This design was run with modified .lib files in place of the original ASAP7 PDK's. Gate delays, capacitances and power were changed (see the excerpt below), so these are not the results of the original ASAP7. The PDK's .lef, .gds and wire RC files are unchanged.

===== config.mk =====
export PLATFORM = asap7
export DESIGN_NAME = rpn_ctrl
export DESIGN_NICKNAME = d
export VERILOG_FILES = /design/src/rtl/rpn_pkg.sv /design/src/rtl/rpn_alu.sv /design/src/rtl/rpn_ctrl.sv
export SDC_FILE = /design/constraint.sdc
export NUM_CORES = 1
export LEC_CHECK = 0
export ABC_AREA = 1
export BUFFER_PORTS_ARGS = -buffer_cell BUFx2_ASAP7_75t_R
export CAP_MARGIN = 10
export CORE_ASPECT_RATIO = 1.1
export CORE_UTILIZATION = 30
export CORNER = WC
export DETAILED_ROUTE_END_ITERATION = 8
export PLACE_DENSITY = 0.47
export SLEW_MARGIN = 25
export SYNTH_ARGS = -nofsm -noshare
export SYNTH_HDL_FRONTEND = slang
export SYNTH_SLANG_ARGS = --single-unit
export WC_NLDM_LIB_FILES = /design/modified/asap7sc7p5t_AO_RVT_SS_nldm_211120.lib /design/modified/asap7sc7p5t_INVBUF_RVT_SS_nldm_220122.lib /design/modified/asap7sc7p5t_OA_RVT_SS_nldm_211120.lib /design/modified/asap7sc7p5t_SIMPLE_RVT_SS_nldm_211120.lib /design/modified/asap7sc7p5t_SEQ_RVT_SS_nldm_220123.lib

===== constraint.sdc =====
# times in ps, capacitances in fF
create_clock -name clk -period 2090 [get_ports clk]
set_input_delay 418 -clock clk [delete_from_list [all_inputs] [get_ports clk]]
set_output_delay 418 -clock clk [all_outputs]
set_load 1 [all_outputs]

===== src/rtl/rpn_pkg.sv =====
// Shared types and constants for the RPN evaluator.
package rpn_pkg;

   typedef enum logic [3:0] {
      OP_ADD  = 4'd0,
      OP_SUB  = 4'd1,
      OP_MUL  = 4'd2,
      OP_AND  = 4'd3,
      OP_OR   = 4'd4,
      OP_XOR  = 4'd5,
      OP_DUP  = 4'd6,
      OP_DROP = 4'd7,
      OP_EMIT = 4'd8,
      OP_CLR  = 4'd9
   } opcode_t;

   typedef enum logic [2:0] {
      IDLE  = 3'd0,
      EXEC  = 3'd1,
      BIN2  = 3'd2,
      OUT   = 3'd3,
      ERR   = 3'd4,
      DRAIN = 3'd5
   } state_t;

   localparam logic [3:0] ERR_UNF = 4'd1;
   localparam logic [3:0] ERR_OVF = 4'd2;
   localparam logic [3:0] ERR_ILL = 4'd3;

endpackage


===== src/rtl/rpn_alu.sv =====
// Combinational ALU for the binary RPN opcodes; results wrap modulo 2^DW.
module rpn_alu
   import rpn_pkg::*;
#(
   parameter int DW = 8
) (
   input  opcode_t         op,
   input  logic [DW-1:0]   a,
   input  logic [DW-1:0]   b,
   output logic [DW-1:0]   y
);

   // Select the result of A op B; non-ALU opcodes give zero.
   always_comb begin
      y = '0;
      case (op)
         OP_ADD:  y = a + b;
         OP_SUB:  y = a - b;
         OP_MUL:  y = a * b;
         OP_AND:  y = a & b;
         OP_OR:   y = a | b;
         OP_XOR:  y = a ^ b;
         default: y = '0;
      endcase
   end

endmodule


===== src/rtl/rpn_ctrl.sv =====
// RPN evaluator driving an external LIFO stack.
//
// state | meaning
// IDLE  | waiting for a token
// EXEC  | execute the registered token against the stack
// BIN2  | second operand fetch for a binary op, write back result
// OUT   | holding a result or error report until accepted
// ERR   | error latched; tokens discarded until CLR
// DRAIN | popping the stack until empty
module rpn_ctrl
   import rpn_pkg::*;
#(
   parameter int DW = 8
) (
   input  logic            clk,
   input  logic            rst,
   input  logic            i_tok_valid,
   output logic            o_tok_ready,
   input  logic            i_tok_is_op,
   input  logic [DW-1:0]   i_tok_data,
   output logic            o_res_valid,
   input  logic            i_res_ready,
   output logic [DW-1:0]   o_res_data,
   output logic            o_res_err,
   output logic            o_stk_push_en,
   output logic [DW-1:0]   o_stk_push_data,
   input  logic            i_stk_full,
   output logic            o_stk_pop_en,
   input  logic [DW-1:0]   i_stk_pop_data,
   input  logic            i_stk_empty
);

   state_t          state;
   logic            tok_is_op;
   logic [DW-1:0]   tok_data;
   logic [DW-1:0]   b_ff;
   logic            err_pend;
   logic [DW-1:0]   alu_y;
   logic            err_now;
   logic [3:0]      err_code;
   opcode_t         opc;

   assign opc = opcode_t'(tok_data[3:0]);

   rpn_alu #(.DW(DW)) u_alu (
      .op (opc),
      .a  (i_stk_pop_data),
      .b  (b_ff),
      .y  (alu_y)
   );

   // Decode stack commands and error conditions from state and the held token.
   always_comb begin
      o_stk_push_en   = 1'b0;
      o_stk_pop_en    = 1'b0;
      o_stk_push_data = tok_data;
      err_now         = 1'b0;
      err_code        = 4'd0;
      case (state)
         EXEC: begin
            if (!tok_is_op) begin
               if (i_stk_full) begin
                  err_now  = 1'b1;
                  err_code = ERR_OVF;
               end else begin
                  o_stk_push_en = 1'b1;
               end
            end else begin
               case (opc)
                  OP_ADD, OP_SUB, OP_MUL, OP_AND, OP_OR, OP_XOR,
                  OP_DROP, OP_EMIT: begin
                     if (i_stk_empty) begin
                        err_now  = 1'b1;
                        err_code = ERR_UNF;
                     end else begin
                        o_stk_pop_en = 1'b1;
                     end
                  end
                  OP_DUP: begin
                     if (i_stk_empty) begin
                        err_now  = 1'b1;
                        err_code = ERR_UNF;
                     end else if (i_stk_full) begin
                        err_now  = 1'b1;
                        err_code = ERR_OVF;
                     end else begin
                        o_stk_push_en   = 1'b1;
                        o_stk_push_data = i_stk_pop_data;
                     end
                  end
                  OP_CLR: ;
                  default: begin
                     err_now  = 1'b1;
                     err_code = ERR_ILL;
                  end
               endcase
            end
         end
         BIN2: begin
            if (i_stk_empty) begin
               err_now  = 1'b1;
               err_code = ERR_UNF;
            end else begin
               // push+pop together replaces A with the result
               o_stk_push_en   = 1'b1;
               o_stk_pop_en    = 1'b1;
               o_stk_push_data = alu_y;
            end
         end
         DRAIN: o_stk_pop_en = !i_stk_empty;
         default: ;
      endcase
   end

   // Main FSM with registered handshake and result outputs.
   always_ff @(posedge clk) begin
      if (rst) begin
         state       <= IDLE;
         tok_is_op   <= 1'b0;
         tok_data    <= '0;
         b_ff        <= '0;
         err_pend    <= 1'b0;
         o_tok_ready <= 1'b1;
         o_res_valid <= 1'b0;
         o_res_data  <= '0;
         o_res_err   <= 1'b0;
      end else begin
         case (state)
            IDLE: begin
               if (i_tok_valid) begin
                  tok_is_op   <= i_tok_is_op;
                  tok_data    <= i_tok_data;
                  o_tok_ready <= 1'b0;
                  state       <= EXEC;
               end
            end
            EXEC, BIN2: begin
               if (err_now) begin
                  o_res_data  <= DW'(err_code);
                  o_res_err   <= 1'b1;
                  o_res_valid <= 1'b1;
                  err_pend    <= 1'b1;
                  state       <= OUT;
               end else if (state == BIN2 || !tok_is_op) begin
                  o_tok_ready <= 1'b1;
                  state       <= IDLE;
               end else begin
                  case (opc)
                     OP_ADD, OP_SUB, OP_MUL, OP_AND, OP_OR, OP_XOR: begin
                        b_ff  <= i_stk_pop_data;
                        state <= BIN2;
                     end
                     OP_EMIT: begin
                        o_res_data  <= i_stk_pop_data;
                        o_res_err   <= 1'b0;
                        o_res_valid <= 1'b1;
                        state       <= OUT;
                     end
                     OP_CLR:  state <= DRAIN;
                     default: begin
                        o_tok_ready <= 1'b1;
                        state       <= IDLE;
                     end
                  endcase
               end
            end
            OUT: begin
               if (i_res_ready) begin
                  o_res_valid <= 1'b0;
                  o_tok_ready <= 1'b1;
                  state       <= err_pend ? ERR : IDLE;
               end
            end
            ERR: begin
               if (i_tok_valid && i_tok_is_op && i_tok_data[3:0] == OP_CLR) begin
                  o_tok_ready <= 1'b0;
                  state       <= DRAIN;
               end
            end
            DRAIN: begin
               if (i_stk_empty) begin
                  err_pend    <= 1'b0;
                  o_tok_ready <= 1'b1;
                  state       <= IDLE;
               end
            end
            default: begin
               o_tok_ready <= 1'b1;
               state       <= IDLE;
            end
         endcase
      end
   end

endmodule

===== asap7_excerpts/config.mk =====
# Excerpt of asap7/config.mk
# The design's config.mk overrides what is set with ?=.
export DONT_USE_CELLS          = *x1p*_ASAP7* *xp*_ASAP7*
export DONT_USE_CELLS          += SDF* ICG*
export MIN_ROUTING_LAYER       ?= M2
export MIN_CLK_ROUTING_LAYER   ?= M4
export MAX_ROUTING_LAYER       ?= M7

===== asap7_excerpts/tech.lef =====
# Excerpt of asap7/lef/asap7_tech_1x_201209.lef
LAYER M1
  TYPE ROUTING ;
  DIRECTION VERTICAL ;
  PITCH 0.036 ;
  WIDTH 0.018 ;
END M1
LAYER M2
  TYPE ROUTING ;
  DIRECTION HORIZONTAL ;
  WIDTH 0.018 ;
  PITCH 0.045 0.036 ;
END M2
LAYER M3
  TYPE ROUTING ;
  DIRECTION VERTICAL ;
  PITCH 0.036 ;
  WIDTH 0.018 ;
END M3
LAYER M4
  TYPE ROUTING ;
  DIRECTION HORIZONTAL ;
  PITCH 0.048 ;
  WIDTH 0.024 ;
END M4
LAYER M5
  TYPE ROUTING ;
  DIRECTION VERTICAL ;
  PITCH 0.048 ;
  WIDTH 0.024 ;
END M5
LAYER M6
  TYPE ROUTING ;
  DIRECTION HORIZONTAL ;
  PITCH 0.064 ;
  WIDTH 0.032 ;
END M6
LAYER M7
  TYPE ROUTING ;
  DIRECTION VERTICAL ;
  PITCH 0.064 ;
  WIDTH 0.032 ;
  TYPE ROUTING ;
  DIRECTION VERTICAL ;
END M7
# Excerpt of asap7/lef/asap7sc7p5t_28_R_1x_220121a.lef
SITE asap7sc7p5t
  CLASS CORE ;
  SIZE 0.054 BY 0.270 ;
END asap7sc7p5t

===== asap7_excerpts/setRC.tcl =====
# Excerpt of asap7/setRC.tcl
# kohm/um and fF/um, for estimates until the routed wires are extracted.
set_layer_rc -layer M2 -resistance 4.62311E-02 -capacitance 1.84542E-01
set_layer_rc -layer M3 -resistance 3.63251E-02 -capacitance 1.53955E-01
set_layer_rc -layer M4 -resistance 2.03083E-02 -capacitance 1.89434E-01
set_layer_rc -layer M5 -resistance 1.93005E-02 -capacitance 1.71593E-01
set_layer_rc -layer M6 -resistance 1.18619E-02 -capacitance 1.76146E-01
set_layer_rc -layer M7 -resistance 1.25311E-02 -capacitance 1.47030E-01
set_wire_rc -signal -resistance 3.23151E-02 -capacitance 1.73323E-01
set_wire_rc -clock -resistance 5.13971E-02 -capacitance 1.44549E-01

===== asap7_excerpts/modified/cells.lib =====
/* modified .lib: these are not the original PDK's values */
/* Excerpt of the modified library that the flow read. It holds, for a selection of cell families,
   the type with the most total area after synthesis (run 1). Some cells of the worst setup path
   after layout (run 1) are included. Delay tables are given for some arcs of that path, cut to the
   rows and columns near its slews and loads. Where several tables fit an arc's edges, the slowest
   sets its delay; tables that set no delay on this path are left out. Further tables are examples,
   with their first few index points only. All files have the units and conditions of the first.
   Everything else is left out. */
/* /design/modified/asap7sc7p5t_AO_RVT_SS_nldm_211120.lib (modified) */
library (asap7sc7p5t_AO_RVT_SS_nldm_211120) {
  delay_model : table_lookup;
  capacitive_load_unit (1,ff);
  leakage_power_unit : "1pW";
  time_unit : "1ps";
  voltage_unit : "1V";
  nom_voltage : 0.63;
  lu_table_template (delay_template_7x7_x1) {
    variable_1 : input_net_transition;
    variable_2 : total_output_net_capacitance;
  }
  power_lut_template (power_template_7x7_x1) {
    variable_1 : input_transition_time;
    variable_2 : total_output_net_capacitance;
  }
  cell (AOI21x1_ASAP7_75t_R) {
    area : 0.11664;
    leakage_power () {
      value : 777.771;
    }
    pin (Y) {
      direction : output;
      function : "(!A1 * !B) + (!A2 * !B)";
      timing () {
        related_pin : "A1";
        timing_sense : negative_unate;
        timing_type : combinational;
        cell_fall (delay_template_7x7_x1) {
          index_1 ("80, 160");
          index_2 ("1.44, 2.88, 5.76");
          values ( \
            "38.4277, 49.5807, 67.285", \
            "51.1391, 66.3496, 90.3322" \
          );
        }
      }
      internal_power () {
        related_pin : "B";
        when : "(!A1 * !A2)";
        rise_power (power_template_7x7_x1) {
          index_1 ("5, 10");
          index_2 ("0.36, 0.72");
          values ( \
            "0.36318, 0.367627", \
            "0.356921, 0.35928" \
          );
        }
      }
    }
    pin (A1) {
      direction : input;
      capacitance : 1.01916;
    }
    pin (A2) {
      direction : input;
      capacitance : 0.876498;
    }
    pin (B) {
      direction : input;
      capacitance : 1.05569;
    }
  }
}
/* /design/modified/asap7sc7p5t_INVBUF_RVT_SS_nldm_220122.lib (modified) */
library (asap7sc7p5t_INVBUF_RVT_SS_nldm_211120) {
  lu_table_template (delay_template_7x7_x1) {
    variable_1 : input_net_transition;
    variable_2 : total_output_net_capacitance;
  }
  cell (BUFx2_ASAP7_75t_R) {
    area : 0.0729;
    leakage_power () {
      value : 924.091;
    }
    pin (Y) {
      direction : output;
      function : "A";
      timing () {
        related_pin : "A";
        timing_sense : positive_unate;
        timing_type : combinational;
        cell_fall (delay_template_7x7_x1) {
          index_1 ("5, 10");
          index_2 ("2.88, 5.76");
          values ( \
            "30.3971, 37.8227", \
            "31.9359, 39.3721" \
          );
        }
      }
    }
    pin (A) {
      direction : input;
      capacitance : 0.59767;
    }
  }
  cell (INVx1_ASAP7_75t_R) {
    area : 0.04374;
    leakage_power () {
      value : 311.15;
    }
    pin (Y) {
      direction : output;
      function : "!A";
      timing () {
        related_pin : "A";
        timing_sense : negative_unate;
        timing_type : combinational;
        cell_rise (delay_template_7x7_x1) {
          index_1 ("20, 40");
          index_2 ("0.72, 1.44, 2.88");
          values ( \
            "22.2066, 29.242, 42.8008", \
            "29.4448, 39.1663, 53.8825" \
          );
        }
      }
    }
    pin (A) {
      direction : input;
      capacitance : 0.61928;
    }
  }
}
/* /design/modified/asap7sc7p5t_OA_RVT_SS_nldm_211120.lib (modified) */
library (asap7sc7p5t_OA_RVT_SS_nldm_211120) {
  lu_table_template (delay_template_7x7_x1) {
    variable_1 : input_net_transition;
    variable_2 : total_output_net_capacitance;
  }
  cell (OA21x2_ASAP7_75t_R) {
    area : 0.10206;
    leakage_power () {
      value : 1073.14;
    }
    pin (Y) {
      direction : output;
      function : "(A1 * B) + (A2 * B)";
    }
    pin (A1) {
      direction : input;
      capacitance : 0.507875;
    }
    pin (A2) {
      direction : input;
      capacitance : 0.537495;
    }
    pin (B) {
      direction : input;
      capacitance : 0.526292;
    }
  }
  cell (OAI21x1_ASAP7_75t_R) {
    area : 0.11664;
    pin (Y) {
      direction : output;
      function : "(!A1 * !A2) + (!B)";
      timing () {
        related_pin : "B";
        timing_sense : negative_unate;
        timing_type : combinational;
        when : "(!A1 * A2)";
        cell_rise (delay_template_7x7_x1) {
          index_1 ("20, 40, 80");
          index_2 ("0.72, 1.44");
          values ( \
            "21.2657, 26.0796", \
            "28.0715, 34.7947", \
            "36.4942, 46.0192" \
          );
        }
      }
    }
    pin (A1) {
      direction : input;
      capacitance : 1.01796;
    }
    pin (A2) {
      direction : input;
      capacitance : 0.865623;
    }
    pin (B) {
      direction : input;
      capacitance : 1.15588;
    }
  }
}
/* /design/modified/asap7sc7p5t_SIMPLE_RVT_SS_nldm_211120.lib (modified) */
library (asap7sc7p5t_SIMPLE_RVT_SS_nldm_211120) {
  lu_table_template (delay_template_7x7_x1) {
    variable_1 : input_net_transition;
    variable_2 : total_output_net_capacitance;
  }
  power_lut_template (power_template_7x7_x1) {
    variable_1 : input_transition_time;
    variable_2 : total_output_net_capacitance;
  }
  cell (AND3x1_ASAP7_75t_R) {
    area : 0.08748;
    leakage_power () {
      value : 799.134;
    }
    pin (Y) {
      direction : output;
      function : "(A * B * C)";
      timing () {
        related_pin : "A";
        timing_sense : positive_unate;
        timing_type : combinational;
        cell_rise (delay_template_7x7_x1) {
          index_1 ("5, 10, 20");
          index_2 ("0.72, 1.44");
          values ( \
            "32.363, 38.2503", \
            "33.5846, 39.4372", \
            "36.3848, 42.2546" \
          );
        }
      }
    }
    pin (A) {
      direction : input;
      capacitance : 0.625482;
    }
    pin (B) {
      direction : input;
      capacitance : 0.582692;
    }
    pin (C) {
      direction : input;
      capacitance : 0.581791;
    }
  }
  cell (FAx1_ASAP7_75t_R) {
    area : 0.20412;
    leakage_power () {
      value : 1609.48;
    }
    pin (CON) {
      direction : output;
      function : "(!A * !B) + (!A * !CI) + (!B * !CI)";
    }
    pin (SN) {
      direction : output;
      function : "(A * B * !CI) + (A * !B * CI) + (!A * B * CI) + (!A * !B * !CI)";
      timing () {
        related_pin : "B";
        timing_sense : non_unate;
        timing_type : combinational;
        cell_rise (delay_template_7x7_x1) {
          index_1 ("40, 80, 160");
          index_2 ("0.72, 1.44");
          values ( \
            "53.3786, 71.1845", \
            "63.8273, 82.9668", \
            "78.646, 100.81" \
          );
        }
      }
    }
    pin (A) {
      direction : input;
      capacitance : 1.42921;
    }
    pin (B) {
      direction : input;
      capacitance : 1.5638;
    }
    pin (CI) {
      direction : input;
      capacitance : 1.18668;
    }
  }
  cell (NAND2x1_ASAP7_75t_R) {
    area : 0.08748;
    leakage_power () {
      value : 438.557;
    }
    pin (Y) {
      direction : output;
      function : "(!A) + (!B)";
      timing () {
        related_pin : "A";
        timing_sense : negative_unate;
        timing_type : combinational;
        cell_rise (delay_template_7x7_x1) {
          index_1 ("5, 10");
          index_2 ("0.72, 1.44");
          values ( \
            "18.4174, 24.2573", \
            "20.4404, 26.3304" \
          );
        }
      }
    }
    pin (A) {
      direction : input;
      capacitance : 1.12838;
    }
    pin (B) {
      direction : input;
      capacitance : 1.12782;
    }
  }
  cell (NOR2x1_ASAP7_75t_R) {
    area : 0.08748;
    leakage_power () {
      value : 919.72;
    }
    pin (Y) {
      direction : output;
      function : "(!A * !B)";
      timing () {
        related_pin : "B";
        timing_sense : negative_unate;
        timing_type : combinational;
        cell_rise (delay_template_7x7_x1) {
          index_1 ("20, 40");
          index_2 ("1.44, 2.88, 5.76");
          values ( \
            "20.3972, 29.3963, 47.0336", \
            "25.7874, 35.4819, 53.1034" \
          );
        }
      }
      internal_power () {
        related_pin : "B";
        rise_power (power_template_7x7_x1) {
          index_1 ("5, 10, 20");
          index_2 ("0.72, 1.44, 2.88");
          values ( \
            "0.325895, 0.330638, 0.333242", \
            "0.317157, 0.322846, 0.327605", \
            "0.310108, 0.314736, 0.321842" \
          );
        }
      }
    }
    pin (A) {
      direction : input;
      capacitance : 1.15645;
    }
    pin (B) {
      direction : input;
      capacitance : 1.17545;
    }
  }
  cell (OR3x1_ASAP7_75t_R) {
    area : 0.08748;
    leakage_power () {
      value : 648.94;
    }
    pin (Y) {
      direction : output;
      function : "(A) + (B) + (C)";
      timing () {
        related_pin : "A";
        timing_sense : positive_unate;
        timing_type : combinational;
        cell_rise (delay_template_7x7_x1) {
          index_1 ("5, 10");
          index_2 ("0.72, 1.44, 2.88");
          values ( \
            "25.4111, 31.8486, 44.1842", \
            "27.7147, 34.1839, 46.5777" \
          );
        }
      }
    }
    pin (A) {
      direction : input;
      capacitance : 0.620572;
    }
    pin (B) {
      direction : input;
      capacitance : 0.57732;
    }
    pin (C) {
      direction : input;
      capacitance : 0.577909;
    }
  }
  cell (XOR2x1_ASAP7_75t_R) {
    area : 0.17496;
    pin (Y) {
      direction : output;
      function : "(A * !B) + (!A * B)";
      timing () {
        related_pin : "A";
        timing_sense : positive_unate;
        timing_type : combinational;
        when : "!B";
        cell_rise (delay_template_7x7_x1) {
          index_1 ("10, 20, 40");
          index_2 ("0.72, 1.44");
          values ( \
            "29.2239, 34.7436", \
            "33.1771, 38.6312", \
            "39.9455, 45.3698" \
          );
        }
      }
    }
    pin (A) {
      direction : input;
      capacitance : 1.57649;
    }
    pin (B) {
      direction : input;
      capacitance : 1.5851;
    }
  }
  cell (XOR2x2_ASAP7_75t_R) {
    area : 0.16038;
    leakage_power () {
      value : 2402.82;
    }
    pin (Y) {
      direction : output;
      function : "(A * !B) + (!A * B)";
    }
    pin (A) {
      direction : input;
      capacitance : 0.948926;
    }
    pin (B) {
      direction : input;
      capacitance : 1.00929;
    }
  }
}
/* /design/modified/asap7sc7p5t_SEQ_RVT_SS_nldm_220123.lib (modified) */
library (asap7sc7p5t_SEQ_RVT_SS_nldm_220123) {
  lu_table_template (delay_template_7x7) {
    variable_1 : input_net_transition;
    variable_2 : total_output_net_capacitance;
  }
  power_lut_template (passive_power_template_7x1) {
    variable_1 : input_transition_time;
  }
  cell (DFFHQNx1_ASAP7_75t_R) {
    area : 0.2916;
    leakage_power () {
      value : 1385.23;
    }
    pin (QN) {
      direction : output;
      function : "IQN";
      timing () {
        related_pin : "CLK";
        timing_sense : non_unate;
        timing_type : rising_edge;
        cell_rise (delay_template_7x7) {
          index_1 ("5, 10");
          index_2 ("0.72, 1.44");
          values ( \
            "58.5595, 65.0545", \
            "60.0954, 66.586" \
          );
        }
      }
    }
    pin (CLK) {
      direction : input;
      capacitance : 0.504701;
      internal_power () {
        when : "(!D * !QN)";
        fall_power (passive_power_template_7x1) {
          index_1 ("5, 10, 20");
          values ( \
            "0.618284, 0.615403, 0.60979" \
          );
        }
      }
    }
    pin (D) {
      direction : input;
      capacitance : 0.59294;
    }
    ff (IQN,IQNN) {
      clocked_on : "CLK";
      next_state : "!D";
    }
  }
}

# results with the modified .lib
# Word-level counts from Yosys, hierarchy flattened
# Index checks and enable logic that the tools add are counted.
# totals
regBits,32
in_bits,23
output_inout_bits,21
elab_cells,122
# op_classes
add_sub_neg,2
n_mul,1
eq_ne,25
mux,59
bitwise,5
reduce_logical,21
# ops
op,n
2-to-1 mux 8 bit,8
case mux 8 bit (6 select lines),1
2-to-1 mux 1 bit,28
2-to-1 mux 3 bit,7
equality test 4 x 3 -> 1 bit (second input constant),4
case mux 8 bit (2 select lines),1
OR reduction 8 bit,2
case mux 3 bit (5 select lines),1
inequality test 2 bit (second input constant),7
equality test 4 bit (second input constant),3
case mux 4 bit (3 select lines),1
AND reduction 4 bit,3
inequality test 3 bit (second input constant),3
case mux 3 bit (3 select lines),1
adder 8 bit,1
bitwise AND 8 bit,1
equality test 4 x 2 -> 1 bit (second input constant),2
multiplier 8 x 8 -> 8 bit,1
2-to-1 mux 4 bit,2
bitwise OR 8 bit,1
case mux 1 bit (2 select lines),4
case mux 4 bit (2 select lines),1
subtractor 8 bit,1
XOR 8 bit,1
other kinds (19),28

# Logic depth before layout (Yosys ltp)
# Gate-level depths: netlist (run 1).
# depth
depth_word,7
ltp_mapped,19
mapped_depth_nobuf,18

# By module
# A second synthesis (run 1) with hierarchy kept.
# hier_totals
hier_cells,509
hier_area_um2,57.853
# by_module_without_submodules
mod,instances,cells_per_inst,area_each_um2,seq_area_each_um2
rpn_ctrl,1,267,31.784,9.331
rpn_alu,1,242,26.069,0.000

# Least setup slack after synthesis (run 1)
# No wires, ideal clock.
# synth_path
path_type,input -> output
startpoint,input port i_stk_pop_data[2]
endpoint,output port o_stk_push_data[7]
arrival_time_ps,1240.5
required_ps,1672.0
slack_ps,431.5
path_stages,17
path_buffers,1
path_cell_list,INVx1 -> BUFx2 -> NOR2x1 -> FAx1 -> INVx1 -> FAx1 -> INVx1 -> XOR2x2 -> FAx1 -> OAI21x1 -> AOI21x1 -> NOR3x1 -> NOR3x1 -> NOR2x1 -> XOR2x1 -> AOI21x1 -> OAI21x1
# synth_between
elab_chain_len,4
word_cells_on_any_way,6
cone_classes,add/sub: 2; mul: 1; mux: 3
# synth_rtl
item,line_no,rtl
"start, declared",rpn_ctrl.sv:29,"input logic [DW-1:0] i_stk_pop_data,"
multiplier 8 x 8 -> 8 bit (tied with other cells),rpn_alu.sv:19,OP_MUL: y = a * b;
case mux 8 bit (6 select lines) *,rpn_alu.sv:16,case (op)
2-to-1 mux 8 bit *,rpn_ctrl.sv:100,if (i_stk_empty) begin
case mux 8 bit (2 select lines) *,rpn_ctrl.sv:59,case (state)
"end, declared",rpn_ctrl.sv:26,"output logic [DW-1:0] o_stk_push_data,"
# Every way passes the cells marked *; elsewhere a longest branch is shown, timed or not.

# Final worst setup path (run 1)
# Ends and elaborated chain as after synthesis.

# Use of the excerpt's cells after synthesis (run 1)
# synth_cell_usage
cell_type,n,area_um2
DFFHQNx1,32,9.331
NOR2x1,64,5.599
AOI21x1,44,5.132
XOR2x2,29,4.651
FAx1,16,3.266
OA21x2,31,3.164
INVx1,69,3.018
AND3x1,30,2.624
NAND2x1,25,2.187
OAI21x1,10,1.166
OR3x1,8,0.700
BUFx2,9,0.656
XOR2x1,2,0.350
other types (34),137,15.703
total,506,57.547

# Slew, load and delay along the final worst setup path (run 1)
# Loads are pin plus wire capacitance. Wire resistance can move a delay away from a plain table lookup.
# layout_path_start
path_type,input -> output
port_arrival_ps,418.0
# layout_path_arcs
cell_type,arc,edges,wire_delay_in_ps,input_transition_ps,fanout,output_load_fF,arc_delay_ps
BUFx2,A -> Y,fall -> fall,0.1,0.2,4,4.82,33.6
INVx1,A -> Y,fall -> rise,0.6,30.9,1,0.65,25.3
BUFx2,A -> Y,rise -> rise,0.0,27.9,11,12.96,65.8
NOR2x1,B -> Y,rise -> fall,1.2,95.9,3,3.44,51.2
FAx1,B -> CON,fall -> rise,0.2,78.1,1,0.68,45.2
INVx1,A -> Y,rise -> fall,0.0,57.4,1,1.60,41.5
FAx1,B -> SN,fall -> rise,0.1,44.1,1,0.70,54.0
INVx1,A -> Y,rise -> fall,0.1,53.5,2,1.60,40.2
XOR2x2,B -> Y,fall -> rise,0.1,42.6,1,1.54,67.1
FAx1,A -> SN,rise -> fall,0.1,22.9,5,5.54,180.9
OAI21x1,A1 -> Y,fall -> rise,0.6,151.9,1,1.15,73.8
AOI21x1,A1 -> Y,rise -> fall,0.1,92.3,2,2.89,52.2
OAI21x1,B -> Y,fall -> rise,0.2,59.2,1,1.12,36.6
AOI21x1,A2 -> Y,rise -> fall,0.1,62.3,1,1.38,29.6
NOR2x1,B -> Y,fall -> rise,0.2,32.5,1,1.67,25.2
XOR2x1,A -> Y,rise -> rise,0.1,33.3,1,1.16,41.0
AOI21x1,A2 -> Y,rise -> fall,0.2,33.1,1,0.92,20.8
OAI21x1,A2 -> Y,fall -> rise,0.1,38.8,1,0.92,39.2
BUFx2,A -> Y,rise -> rise,0.1,70.8,1,1.12,40.7
# layout_capture
arrival_time_ps,1386.0
required_ps,1672.0
slack_ps,286.0

# results with the modified .lib
==> results.py, run 1 <==
metrics = {
    "worst_hold_path": {
        "min_to": "o_res_data[3]$_SDFFE_PP0P_",
        "worst_hold_path_type": "flop to flop",
        "hold-path-cell-count": 1,
        "hp-start": "o_res_data[3]$_SDFFE_PP0P_",
    },
    "timing": {
        "max_slew_margin_pct": 27.52,
        "setup_viol": 0,
        "post-route-period-util_pct": 86.32,
        "tightest_slew_ps": 231.9,
        "setup_ws_ps": 286.0,
        "period_needed_ps": 1804,
        "clock.fmax_ghz": 0.5543,
        "setup_tns_ps": 0,
        "clock_skew_ps": 4.830,
        "hold_viol": 0,
        "whs_ps": 81.36,
        "rsz0062_at_grt": "no",
        "drv_slew": 0,
    },
    "layout": {
        "drive_above_1_share_pct": 33.02,
        "syn_to_final_growth_pct": 9.096,
        "fill_cells": 971,
        "final_cell_mix": "69 x INVx1, 64 x NOR2x1, 45 x BUFx2, 44 x AOI21x1, 32 x DFFHQNx1",
        "final_common_cell": "INVx1",
        "multi_input_area_um2": 41.93,
        "final_util_pct": 33.30,
        "nets": 577,
        "final_cell_area_um2": 62.78,
        "instances_no_fill": 645,
        "ff_latch_area_um2": 9.331,
        "diodes": 0,
    },
    "cts": {
        "cts_setup_buffers": 0,
        "clk_pin_slew_ps": 34,
        "cts_hold_buf": 0,
        "clock_latency_ps": 77,
        "cts_resized": 0,
        "cts_max_level": 2,
        "clock_sinks": 32,
        "tritoncts": "built",
        "cts_buffer_depth": 2,
        "cts_buffers": 5,
        "cts_root_buf": "BUFx4",
    },
    "route": {
        "vias": 4245,
        "drc_errors": 0,
        "drt_iter0_drc": 37,
        "wirelength_um": 1394,
        "via_per_inst": 6.581,
        "first_pass_iters": 3,
        "wire_per_inst_um": 2.161,
        "postRouteAntennaNets": 0,
    },
    "placed_design": {
        "pre_cts_slack_ps": 282.8,
        "dp_hpwl_um": 1135,
        "routabilityCongestion": 0.5823,
        "portBuffers": 43,
        "placed_area_um2": 61.73,
        "dp_cells": 637,
    },
    "global_route": {
        "first_global_vias": 4119,
        "grt_overflow": 0,
        "grt_use_total_pct": 6.877,
        "grt_pass1_wl_um": 2159,
        "grt_max_degree": 18,
    },
    "critical_path": {
        "reg2regPathDepth": 9,
        "critPathKind": "input port to output pin",
        "reg2reg_from": "tok_data[1]$_SDFFE_PP0P_",
        "cp.required_ps": 1672,
        "crit_arrival_ps": 1386,
        "startpoint_type": "input port",
        "r2r_slack_ps": 1491,
        "cp-end-kind": "output pin",
        "crit_fanout": 11,
        "r2r_end": "o_res_data[1]$_SDFFE_PP0P_",
    },
    "power_and_ir_drop": {
        "powerDensity_nw_per_um2": 1798,
        "leakage_nw": 435.5,
        "irDropWorstVdd_mv": 0.4695,
        "p_total_mw": 0.1129,
    },
    "synth": {
        "ys_ff_latch": 32,
        "yosysWarnings": 1,
        "syn_nets": 545,
        "ys_seq_area_share_pct": 16.21,
        "synth.avg_cell_area_um2": 0.1137,
        "netlist_instances": 506,
        "synth.distinct_cells": 47,
        "syn_area_um2": 57.55,
    },
    "floorplanning": {
        "die_w_um": 15.21,
        "dieArea_um2": 251.3,
        "ios": 44,
        "initial_utilization_pct": 30.52,
        "core_area_um2": 188.5,
        "rows": 53,
        "die_y_um": 16.53,
    },
    "outcome": {
        "status": "finished clean",
    },
    "run": {
        "maxCapViolCount": 0,
    },
}
worst max-delay path by stage:
stage | from | end | cells after the start
CTS | i_stk_pop_data[2] | o_stk_push_data[7] | 19
floorplan | i_stk_pop_data[2] | o_stk_push_data[7] | 17
detailed placement | i_stk_pop_data[2] | o_stk_push_data[7] | 19
finish | i_stk_pop_data[2] | o_stk_push_data[7] | 19
global route | i_stk_pop_data[2] | o_stk_push_data[7] | 20
global placement | i_stk_pop_data[2] | o_stk_push_data[7] | 19
final cells by class:
cell class / instances / area share, %
Sequential cell: 32 / 14.86
Inverter: 84 / 6.526
Clock inverter: 1 / 0.1161
Timing Repair Buffer: 45 / 5.225
Tap cell: 106 / 4.923
Clock buffer: 7 / 1.556
Multi-Input combinational cell: 370 / 66.79
worst max-delay path, cell delays in order:
cell,delay (ps)
BUFx2,34
INVx1,25
BUFx2,66
NOR2x1,51
FAx1,45
INVx1,42
FAx1,54
INVx1,40
XOR2x2,67
FAx1,181
OAI21x1,74
AOI21x1,52
OAI21x1,37
AOI21x1,30
NOR2x1,25
XOR2x1,41
AOI21x1,21
OAI21x1,39
BUFx2,41
synth_stat cells, drive strengths merged:
cell	instances	share of area [%]
FA	16	5.7
XNOR2	3	0.84
AOI21	44	8.9
NOR3	6	1.7
BUF	20	3.8
MAJ	1	0.23
AOI211	2	0.61
AOI22	3	0.76
AND3	33	5.4
AO32	2	0.41
OA22	1	0.25
AO221	5	1.3
DFFHQN	32	16
XOR2	31	8.7
NAND3	3	0.84
OR5	1	0.20
OR2	1	0.15
OR3	8	1.2
AO21	29	4.4
NOR2	68	11
OA21	31	5.5
AND4	3	0.53
OAI22	1	0.25
OA211	3	0.61
AND2	32	5.3
NAND2	26	4.1
AOI221	5	1.8
AO22	2	0.46
OAI21	10	2.0
INV	84	7.1
power breakdown:
group / internal, mW / total [mW] / switching (mW)
clock: 0.00918 / 0.0151 / 0.00594
sequential: 0.0281 / 0.0324 / 0.00426
combinational: 0.0361 / 0.0654 / 0.0288
total: 0.0734 / 0.113 / 0.0390
kinds of logic after synthesis:
logic type | Yosys count | share of synthesized area, %
adder cells (fa/ha/maj) | 17 | 5.903
flip-flops | 32 | 16.21
XOR/XNOR | 34 | 9.526
AND/OR/NAND/NOR | 181 | 30.17
AO/OA/AOI/OAI | 138 | 27.26
buffers and inverters | 104 | 10.92
registers in the layout, indices dropped and copies added (netlist names):
register / cells
tok_is_op: 1
o_res_data: 8
b_ff: 8
state: 3
o_tok_ready: 1
o_res_valid: 1
tok_data: 8
err_pend: 1
o_res_err: 1
layer usage:
metal  track usage (%)  wire length (µm)  share of wire, %  up-vias
M7                   0                 0                 0        -
M6                   0                 0                 0        0
M5               1.341                35               2.5        0
M4               1.284                72               5.2       29
M3               14.57               701                50      151
M2               15.95               584                42     2388
M1                   -                 -                 -     1677
(Power assumes the default switching activity.)
==> run 2, diff against run 1 <==
PLACE_DENSITY = 0.59   (was 0.47)
# results with the modified .lib
==> results.py, run 2 (synthesis gave the netlist of run 1 again) <==
metrics = {
    "outcome": {
        "status": "finished clean",
    },
    "timing": {
        "setup_ws_ps": 299.3,
        "clock.fmax_ghz": 0.5585,
        "post-route-period-util_pct": 85.68,
        "hold_viol": 0,
        "period_needed_ps": 1791,
        "drv_slew": 0,
        "tightest_slew_ps": 207.8,
        "clock_skew_ps": 6.062,
        "rsz0062_at_grt": "no",
        "whs_ps": 84.24,
        "setup_viol": 0,
        "max_slew_margin_pct": 35.07,
        "setup_tns_ps": 0,
    },
    "floorplanning": {
        "initial_utilization_pct": 30.52,
        "die_y_um": 16.53,
        "ios": 44,
        "die_w_um": 15.21,
        "dieArea_um2": 251.3,
        "rows": 53,
        "core_area_um2": 188.5,
    },
    "global_route": {
        "first_global_vias": 4100,
        "grt_use_total_pct": 6.527,
        "grt_pass1_wl_um": 2083,
        "grt_overflow": 0,
        "grt_max_degree": 18,
    },
    "cts": {
        "cts_buffers": 5,
        "cts_buffer_depth": 2,
        "cts_root_buf": "BUFx4",
        "cts_max_level": 2,
        "clock_latency_ps": 77,
        "clock_sinks": 32,
        "cts_setup_buffers": 0,
        "cts_resized": 0,
        "tritoncts": "built",
        "clk_pin_slew_ps": 30,
        "cts_hold_buf": 0,
    },
    "route": {
        "drc_errors": 0,
        "first_pass_iters": 4,
        "m4_length_um": 84,
        "wirelength_um": 1299,
        "drt_iter0_drc": 65,
        "wire_per_inst_um": 2.008,
        "m2_length_um": 492,
        "dr_wl_m3_um": 687,
        "via_per_inst": 6.601,
        "postRouteAntennaNets": 0,
        "vias": 4271,
    },
    "power_and_ir_drop": {
        "powerDensity_nw_per_um2": 1741,
        "leakage_nw": 434.2,
        "irDropWorstVdd_mv": 0.4167,
        "p_total_mw": 0.1091,
    },
    "layout": {
        "final_cell_mix": "69 x INVx1, 64 x NOR2x1, 49 x BUFx2, 44 x AOI21x1, 32 x DFFHQNx1",
        "fill_cells": 941,
        "largest_registers": "b_ff: 8 flops, o_res_data: 8 flops, tok_data: 8 flops",
        "nets": 579,
        "final_common_cell": "INVx1",
        "drive_above_1_share_pct": 33.27,
        "instances_no_fill": 647,
        "syn_to_final_growth_pct": 8.969,
        "diodes": 0,
    },
    "critical_path": {
        "startpoint_type": "input port",
        "reg2reg_from": "tok_data[3]$_SDFFE_PP0P_",
        "cp.required_ps": 1672,
        "r2r_end": "o_res_data[1]$_SDFFE_PP0P_",
        "critPathKind": "input port to output pin",
        "r2r_slack_ps": 1494,
        "crit_fanout": 7,
        "crit_arrival_ps": 1373,
        "cp-end-kind": "output pin",
        "reg2regPathDepth": 11,
    },
    "placed_design": {
        "pre_cts_slack_ps": 259.9,
        "routabilityCongestion": 0.5578,
        "dp_hpwl_um": 1069,
        "dp_cells": 637,
        "portBuffers": 43,
    },
    "worst_hold_path": {
        "min_to": "o_res_data[3]$_SDFFE_PP0P_",
        "hp-start": "o_res_data[3]$_SDFFE_PP0P_",
        "hold-path-cell-count": 1,
        "worst_hold_path_type": "flop to flop",
    },
    "run": {
        "maxCapViolCount": 0,
    },
}
==> run 2: where the power goes <==
| group | switching [mW] | internal, mW | leakage, nW |
|---|---|---|---|
| Combinational | 0.0283 | 0.0362 | 390 |
| Sequential | 0.00399 | 0.0281 | 37.5 |
| Clock | 0.00516 | 0.00696 | 6.58 |
==> run 2: worst max path at each step <==
stage                                  from                  to  slack [ps]  cells after the start
final                     i_stk_pop_data[2]  o_stk_push_data[7]         299                     18
after global routing      i_stk_pop_data[2]  o_stk_push_data[7]         242                     18
after CTS                 i_stk_pop_data[2]  o_stk_push_data[7]         258                     18
after detailed placement  i_stk_pop_data[2]  o_stk_push_data[7]         260                     18
after global placement    i_stk_pop_data[2]  o_stk_push_data[7]         288                     18
after floorplan           i_stk_pop_data[2]  o_stk_push_data[7]         432                     17
==> run 2: per-stage QoR <==
step | util (%) | area (µm²)
after floorplan | - | 57.55
after global placement | 32.74 | 61.73
after detailed placement | 32.74 | 61.73
after CTS | 33.18 | 62.56
after global routing | 33.26 | 62.71
final | 33.26 | 62.71
==> run 2: final cells by class <==
| type | instances | area, µm² | share of cell area (%) |
|---|---|---|---|
| Inverter | 84 | 4.097 | 6.533 |
| Tap cell | 106 | 3.091 | 4.929 |
| Sequential cell | 32 | 9.331 | 14.88 |
| Timing Repair Buffer | 47 | 3.426 | 5.464 |
| Multi-Input combinational cell | 370 | 41.93 | 66.87 |
| Clock buffer | 8 | 0.8311 | 1.325 |
==> run 2: worst max-delay path: stages <==
cell and delay (ps):
BUFx2 33, INVx1 91, NOR2x1 67, FAx1 114, XOR2x2 74, FAx1 113
FAx1 68, INVx2 60, AOI21x1 30, INVx1 31, AOI21x1 39, NOR3x1 37
NOR3x1 24, NOR2x1 28, XOR2x1 47, AOI21x1 25, OAI21x1 30, BUFx2 41
==> run 2: layer usage <==
metal / GRT usage [%] / share of wire (%) / up-vias
M2: 14.28 / 38 / 2347
M3: 14.28 / 53 / 208
M6: 0 / 0 / 0
M7: 0 / 0 / -
M1: - / - / 1679
M4: 1.205 / 6.5 / 37
M5: 1.672 / 2.6 / 0
